===== src/rtl/mem_arbiter.sv =====
// mem_arbiter: shares one data memory between an instruction-fetch port (I,
// read-only) and a load/store port (D). One access at a time. Each access
// keeps the memory busy for MEM_LAT cycles, then the owning port gets its
// read data and a one-cycle ack. When both ports request in the same IDLE
// cycle, the port that was not granted last wins. All outputs are registered.
//
// Ports:
//   clk, rst                      clock (rising edge), async active-high reset
//   i_req, i_addr                 fetch request / address (held until i_ack)
//   i_rdata, i_ack                fetched word, completion pulse
//   d_req, d_we, d_addr, d_wdata  load/store request (held until d_ack)
//   d_rdata, d_ack                load result, completion pulse
//   mem_address, mem_writedata    memory address / write data
//   mem_read, mem_write           memory strobes
//   mem_readdata                  memory read data (valid while mem_read)
module mem_arbiter #(
  parameter int ADDR_W  = 32,
  parameter int DATA_W  = 32,
  parameter int MEM_LAT = 1
) (
  input  logic              clk,
  input  logic              rst,
  input  logic              i_req,
  input  logic [ADDR_W-1:0] i_addr,
  output logic [DATA_W-1:0] i_rdata,
  output logic              i_ack,
  input  logic              d_req,
  input  logic              d_we,
  input  logic [ADDR_W-1:0] d_addr,
  input  logic [DATA_W-1:0] d_wdata,
  output logic [DATA_W-1:0] d_rdata,
  output logic              d_ack,
  output logic [ADDR_W-1:0] mem_address,
  output logic [DATA_W-1:0] mem_writedata,
  output logic              mem_read,
  output logic              mem_write,
  input  logic [DATA_W-1:0] mem_readdata
);

  typedef enum logic [1:0] {IDLE = 2'd0, BUSY = 2'd1, ACK = 2'd2} state_t;

  localparam logic [3:0] CNT_INIT = 4'(MEM_LAT - 1);
  localparam logic       PORT_I   = 1'b0;
  localparam logic       PORT_D   = 1'b1;
  localparam logic       LAT_ONE  = (MEM_LAT == 1);

  state_t              state_q, state_d;
  logic [3:0]          cnt_q, cnt_d;
  logic                owner_q, owner_d;
  logic                last_grant_q, last_grant_d;
  logic                store_q, store_d;
  logic [ADDR_W-1:0]   mem_address_q, mem_address_d;
  logic [DATA_W-1:0]   mem_writedata_q, mem_writedata_d;
  logic                mem_read_q, mem_read_d;
  logic                mem_write_q, mem_write_d;
  logic [DATA_W-1:0]   i_rdata_q, i_rdata_d;
  logic [DATA_W-1:0]   d_rdata_q, d_rdata_d;
  logic                i_ack_q, i_ack_d;
  logic                d_ack_q, d_ack_d;
  logic                grant_c;
  logic                store_c;

  always_ff @(posedge clk or posedge rst) begin
    if (rst) begin
      state_q         <= IDLE;
      cnt_q           <= 4'd0;
      owner_q         <= PORT_I;
      last_grant_q    <= PORT_I;
      store_q         <= 1'b0;
      mem_address_q   <= '0;
      mem_writedata_q <= '0;
      mem_read_q      <= 1'b0;
      mem_write_q     <= 1'b0;
      i_rdata_q       <= '0;
      d_rdata_q       <= '0;
      i_ack_q         <= 1'b0;
      d_ack_q         <= 1'b0;
    end else begin
      state_q         <= state_d;
      cnt_q           <= cnt_d;
      owner_q         <= owner_d;
      last_grant_q    <= last_grant_d;
      store_q         <= store_d;
      mem_address_q   <= mem_address_d;
      mem_writedata_q <= mem_writedata_d;
      mem_read_q      <= mem_read_d;
      mem_write_q     <= mem_write_d;
      i_rdata_q       <= i_rdata_d;
      d_rdata_q       <= d_rdata_d;
      i_ack_q         <= i_ack_d;
      d_ack_q         <= d_ack_d;
    end
  end

  always_comb begin
    state_d         = state_q;
    cnt_d           = cnt_q;
    owner_d         = owner_q;
    last_grant_d    = last_grant_q;
    store_d         = store_q;
    mem_address_d   = mem_address_q;
    mem_writedata_d = mem_writedata_q;
    mem_read_d      = mem_read_q;
    mem_write_d     = mem_write_q;
    i_rdata_d       = i_rdata_q;
    d_rdata_d       = d_rdata_q;
    i_ack_d         = 1'b0;
    d_ack_d         = 1'b0;
    grant_c         = PORT_I;
    store_c         = 1'b0;

    case (state_q)
      IDLE: begin
        if (i_req || d_req) begin
          // On a tie the port that did not win last time gets the memory.
          grant_c         = (i_req && d_req) ? ~last_grant_q : d_req;
          store_c         = (grant_c == PORT_D) && d_we;
          owner_d         = grant_c;
          last_grant_d    = grant_c;
          store_d         = store_c;
          cnt_d           = CNT_INIT;
          mem_address_d   = (grant_c == PORT_D) ? d_addr : i_addr;
          if (store_c) begin
            mem_writedata_d = d_wdata;
          end
          mem_read_d      = ~store_c;
          // With a one-cycle occupancy the first BUSY cycle is also the last,
          // so the write strobe has to be raised at grant time.
          mem_write_d     = store_c && LAT_ONE;
          state_d         = BUSY;
        end
      end

      BUSY: begin
        if (cnt_q != 4'd0) begin
          cnt_d = cnt_q - 4'd1;
          // Registered strobe: raise it one cycle early so it lands exactly
          // in the final BUSY cycle (cnt == 0).
          if (store_q && (cnt_q == 4'd1)) begin
            mem_write_d = 1'b1;
          end
        end else begin
          if (!store_q) begin
            if (owner_q == PORT_D) begin
              d_rdata_d = mem_readdata;
            end else begin
              i_rdata_d = mem_readdata;
            end
          end
          mem_read_d  = 1'b0;
          mem_write_d = 1'b0;
          if (owner_q == PORT_D) begin
            d_ack_d = 1'b1;
          end else begin
            i_ack_d = 1'b1;
          end
          state_d = ACK;
        end
      end

      ACK: begin
        state_d = IDLE;
      end

      default: begin
        state_d = IDLE;
      end
    endcase
  end

  assign i_rdata       = i_rdata_q;
  assign i_ack         = i_ack_q;
  assign d_rdata       = d_rdata_q;
  assign d_ack         = d_ack_q;
  assign mem_address   = mem_address_q;
  assign mem_writedata = mem_writedata_q;
  assign mem_read      = mem_read_q;
  assign mem_write     = mem_write_q;

endmodule

===== config.mk =====
export PLATFORM = ihp-sg13g2
export DESIGN_NAME = mem_arbiter
export DESIGN_NICKNAME = d
export VERILOG_FILES = /design/src/rtl/mem_arbiter.sv
export SDC_FILE = /design/constraint.sdc
export NUM_CORES = 1
export LEC_CHECK = 0
export BUFFER_PORTS_ARGS = -buffer_cell sg13g2_buf_2
export CAP_MARGIN = 10
export CORE_ASPECT_RATIO = 1.1
export CORE_MARGIN = 20
export CORE_UTILIZATION = 30
export DETAILED_ROUTE_END_ITERATION = 8
export PLACE_DENSITY = 0.55
export REMOVE_ABC_BUFFERS = 1
export SETUP_SLACK_MARGIN = 0.2
export SYNTH_ARGS = -nofsm -noshare
export SYNTH_HDL_FRONTEND = slang
export SYNTH_SLANG_ARGS = --single-unit
export TNS_END_PERCENT = 10

===== constraint.sdc =====
create_clock -name clk -period 3.54 [get_ports clk]
set_clock_uncertainty 0.1 [all_clocks]
set_input_delay 0.708 -clock clk [delete_from_list [all_inputs] [get_ports clk]]
set_output_delay 0.708 -clock clk [all_outputs]
set_load 0.03 [all_outputs]

* Word-level counts from Yosys, hierarchy flattened
Index checks and enable logic that the tools add are counted.
** Storage, ports and cells
- Output and inout bits :: 132
- Flip-flop bits (word level) :: 140
** Cells by class
- Reductions and logical operators :: 15
- Bitwise operators :: 4
- Muxes and demuxes :: 21
- Add/subtract/negate cells :: 1
- Equal/unequal tests :: 6
** Operators by type and width (count)
- $mux 32 :: 1
- $mux 1 :: 12
- $reduce_and 3->1 :: 4
- $mux 4 :: 2
- $pmux 4 s2 :: 1
- $reduce_and 4->1 :: 2
- $ne 2x2->1 const B :: 3
- $eq 4x1->1 const B :: 1
- $mux 2 :: 2
- $not 1->1 :: 4
- $pmux 1 s2 :: 2
- $pmux 2 s2 :: 1
- $reduce_and 2->1 :: 2
- $reduce_bool 4->1 :: 1
- $sub 4x1->4 const B :: 1
- $logic_and 1x1->1 :: 3
- $ne 3x3->1 const B :: 1
- $eq 2x1->1 const B :: 1
- $logic_not 2->1 :: 1
- $reduce_bool 2->1 :: 1
- $logic_or 1x1->1 :: 1

* Depth between registers and ports, before layout
- Depth in word-level cells :: 6
- Depth in mapped cells :: 7

* Least setup slack after synthesis
OpenSTA, ideal clock, no wires.
- Path kind :: in2reg
- Start point :: input d_req
- End point :: register mem_address_q[10], in the netlist mem_address[10]
- Buffers on the path :: 2
- Slack :: 1.898 ns
- Arrival :: 1.419 ns
- Stages :: 6
- Data required time :: 3.318 ns
- Cell sequence :: inv_1 a21oi_1 buf_2 buf_1 mux2_1 mux2_1
** On the way
- Cells in the longest elaborated chain, start to end :: 3
- Elaborated cells between the ends (all ways) :: 5
- Classes of those cells :: 2 x mux; 3 x reduce/logical
** RTL lines
- from (decl) :: line 27 : input logic d_req,
- $logic_and 1x1->1 :: line 116 : grant_c = (i_req && d_req) ? ~last_grant_q : d_req;
- $mux 1 :: line 116
- $mux 32 :: line 122 : mem_address_d = (grant_c == PORT_D) ? d_addr : i_addr;
- to (signal assigned) :: line 84 : mem_address_q <= mem_address_d;
- to (decl) :: line 52 : logic [ADDR_W-1:0] mem_address_q, mem_address_d;
Parallel ways exist; a longest one is shown, timed or not.
A chain may end at the register's enable or synchronous reset.

* Final worst setup path
- Start point :: register state_q[0]
- End point :: register d_rdata_q[22], in the netlist d_rdata[22]
** On the way
- Cells in the longest elaborated chain, start to end :: 2
** RTL lines
- from (decl) :: line 47 : state_t state_q, state_d;
- from (signal assigned) :: line 79 : state_q <= state_d;
- $eq 2x1->1 :: line 112 : case (state_q)
- $reduce_and 4->1 (no source line)
- to (signal assigned) :: line 89 : d_rdata_q <= d_rdata_d;
- to (decl) :: line 57 : logic [DATA_W-1:0] d_rdata_q, d_rdata_d;
Every way passes these cells.

==> flow_summary.json <==
{
  "status": "complete, but fails checks",
  "violations": "max-fanout violations",
  "dp_hpwl_um": 19780,
  "rsz0062_at_grt": "no",
  "synth_top_area_cell": "dfrbpq_1",
  "setup_violations": 0,
  "fin_area_um2": 14470,
  "drv_slew": 0,
  "grt_pass1_vias": 4723,
  "cts_resized": 0,
  "rows": 51,
  "final_core_util": 0.4226,
  "cts-root-buf": "buf_8",
  "synth_top_area_share": 0.6575,
  "postSynthAreaPerCell_um2": 28.50,
  "ant_nets": 0,
  "antenna-diode-count": 0,
  "ioPinCount": 265,
  "tns_ns": 0,
  "ys_seq_area_frac": 0.6575,
  "dpl.cell_count": 653,
  "core_area_um2": 34240,
  "syn-cell-area_um2": 10430,
  "initial_core_util": 0.3047,
  "finalCriticalPeriod_ns": 1.953,
  "topRoutingLayerUsed": "Metal4",
  "cp_max_fo": 8,
  "max_freq_mhz": 512.0,
  "yosys_warnings": 1,
  "drv_cap": 0,
  "drc_errors": 0,
  "drv_fanout": 1,
  "vias": 3990,
  "path_clk_slew_ns": 0.03,
  "synth_cell_types": 24,
  "hold_violations": 0,
  "clock-sinks": 140,
  "grt_pass1_wl_um": 36670,
  "min_period_over_period": 0.5517,
  "ys_ff_latch": 140,
  "post_cts.repair.setup_buffers": 0,
  "grt_antenna_before_repair": 0,
  "htreeDepth": 5,
  "grt_usage": 0.06430,
  "slew_headroom": 0.8507,
  "dr.pass1.iters": 4,
  "power.total_uw": 7740,
  "p_per_area_nw_per_um2": 534.9,
  "drt-initial-drc-count": 117,
  "final_common_cell": "buf_2",
  "post_route_cells_drive_above_1_share": 0.4496,
  "wirelength_um": 24840,
  "grt_start_max_net_pins": 17,
  "end_kind": "flip-flop",
  "critPathKind": "reg2reg",
  "cts_hold_buf": 0,
  "area_delta_synth_final_pct": 38.72,
  "die_w_um": 217.8,
  "num_tap_cells": 0,
  "cts_tree": "done",
  "io_buffer_count": 264,
  "cts_max_path_buffers": 3,
  "instances_no_fill": 714,
  "hp-class": "reg2reg",
  "worst_ep_arrival_time_ns": 2.09,
  "die_h_um": 235.6,
  "die_area_um2": 51300,
  "synthTopCellsByArea": "dfrbpq_1 (66%), mux2_1 (28%), buf_4 (0.70%)",
  "routed_via_density": 5.588,
  "start_kind": "flip-flop",
  "finish.net_count": 837,
  "vdd_drop_max_mv": 4.820,
  "wl_metal2_um": 12640,
  "clk_latency_ns": 0.36,
  "worst_pin_slew_ns": 0.3743,
  "wire_per_inst_um": 34.79,
  "leakage_uw": 1.359,
  "synth_ff_type": "dfrbpq_1",
  "gp_congestion": 0.5958,
  "grt-ovfl-total": 0,
  "route.metal3.wl_um": 12160,
  "dpl_cell_area_um2": 12900,
  "worstPathRequired_ns": 3.68,
  "dr_wl_metal4_um": 39,
  "syn_inst": 366,
  "cts_buffers": 49,
  "final_cell_mix": "buf_2 (266), mux2_1 (159), dfrbpq_1 (140)"
}
worst paths after layout:
check	startpoint	endpoint	slack (ns)	cells after the start
max	state_q[0]$_DFFE_PP0P_	d_rdata[22]$_DFFE_PP0P_	1.59	6
min	mem_read$_DFFE_PP0P_	mem_read$_DFFE_PP0P_	0.21	2
max reg2reg	state_q[0]$_DFFE_PP0P_	d_rdata[22]$_DFFE_PP0P_	1.59	6
min reg2reg	mem_read$_DFFE_PP0P_	mem_read$_DFFE_PP0P_	0.21	2
max in group asynchronous	rst	d_rdata[2]$_DFFE_PP0P_	1.90	5
min in group asynchronous	rst	i_rdata[15]$_DFFE_PP0P_	0.62	2
sequential cells by signal, summed over array words and instances (netlist names):
| signal | count |
|---|---|
| d_rdata | 32 |
| i_rdata | 32 |
| mem_address | 32 |
| mem_writedata | 32 |
| cnt_q | 4 |
| state_q | 2 |
| d_ack | 1 |
| i_ack | 1 |
| last_grant_q | 1 |
| mem_read | 1 |
| mem_write | 1 |
| store_q | 1 |
critical path, cell delays in order (launching register included):
cell and delay [ns]:
dfrbpq_1 0.19, nor2b_2 0.17, nand3b_1 0.27, nor3_2 0.38
buf_1 0.24, buf_1 0.26, mux2_1 0.22
synth_stat cells (all sizes together), types with 2 or more instances:
library cell  number
a21oi              3
nand3              4
dfrbpq           140
inv                5
nand3b             2
buf               20
mux2             161
nor2b              2
and2               2
nor2               7
o21ai              7
nor3               3
nand2              5
where the power goes:
part           switching (uW)  internal [uW]
registers                 269           3210
clock network             572           1350
logic                    1280           1050
total                    2120           5610
through the flow:
step	setup WS (ns)	hold WS, ns
6_report	1.587	0.2111
5_1_grt	1.375	0.2206
4_1_cts	1.509	0.2166
3_5_place_dp	1.225	0.2090
3_3_place_gp	1.285	0.2022
2_1_floorplan	-0.2558	0.1701
layer usage:
metal | vias to the layer above | track usage
Metal2 | 1875 | 0.1482
Metal5 | - | 0
Metal1 | 2102 | -
Metal3 | 13 | 0.1127
Metal4 | 0 | 0
kinds of logic (layout without fill, tap and decap cells):
| logic type | count (synthesis) | after routing | synth area share |
|---|---|---|---|
| compound gates | 11 | 11 | 0.009915 |
| buf+inv | 25 | 373 | 0.02574 |
| flops | 140 | 140 | 0.6575 |
| mux | 161 | 161 | 0.2804 |
| simple gates | 29 | 29 | 0.02644 |
area by class of cell:
cell class / count / area, um2
inverters: 5 / 27.22
clock inverters: 12 / 65.32
fillers: 2000 / 19770
clock buffers: 49 / 1504
flip-flops and latches: 140 / 6858
multi-input cells: 201 / 3304
repair buffers: 307 / 2711
Power figures use the tool's default switching activity.
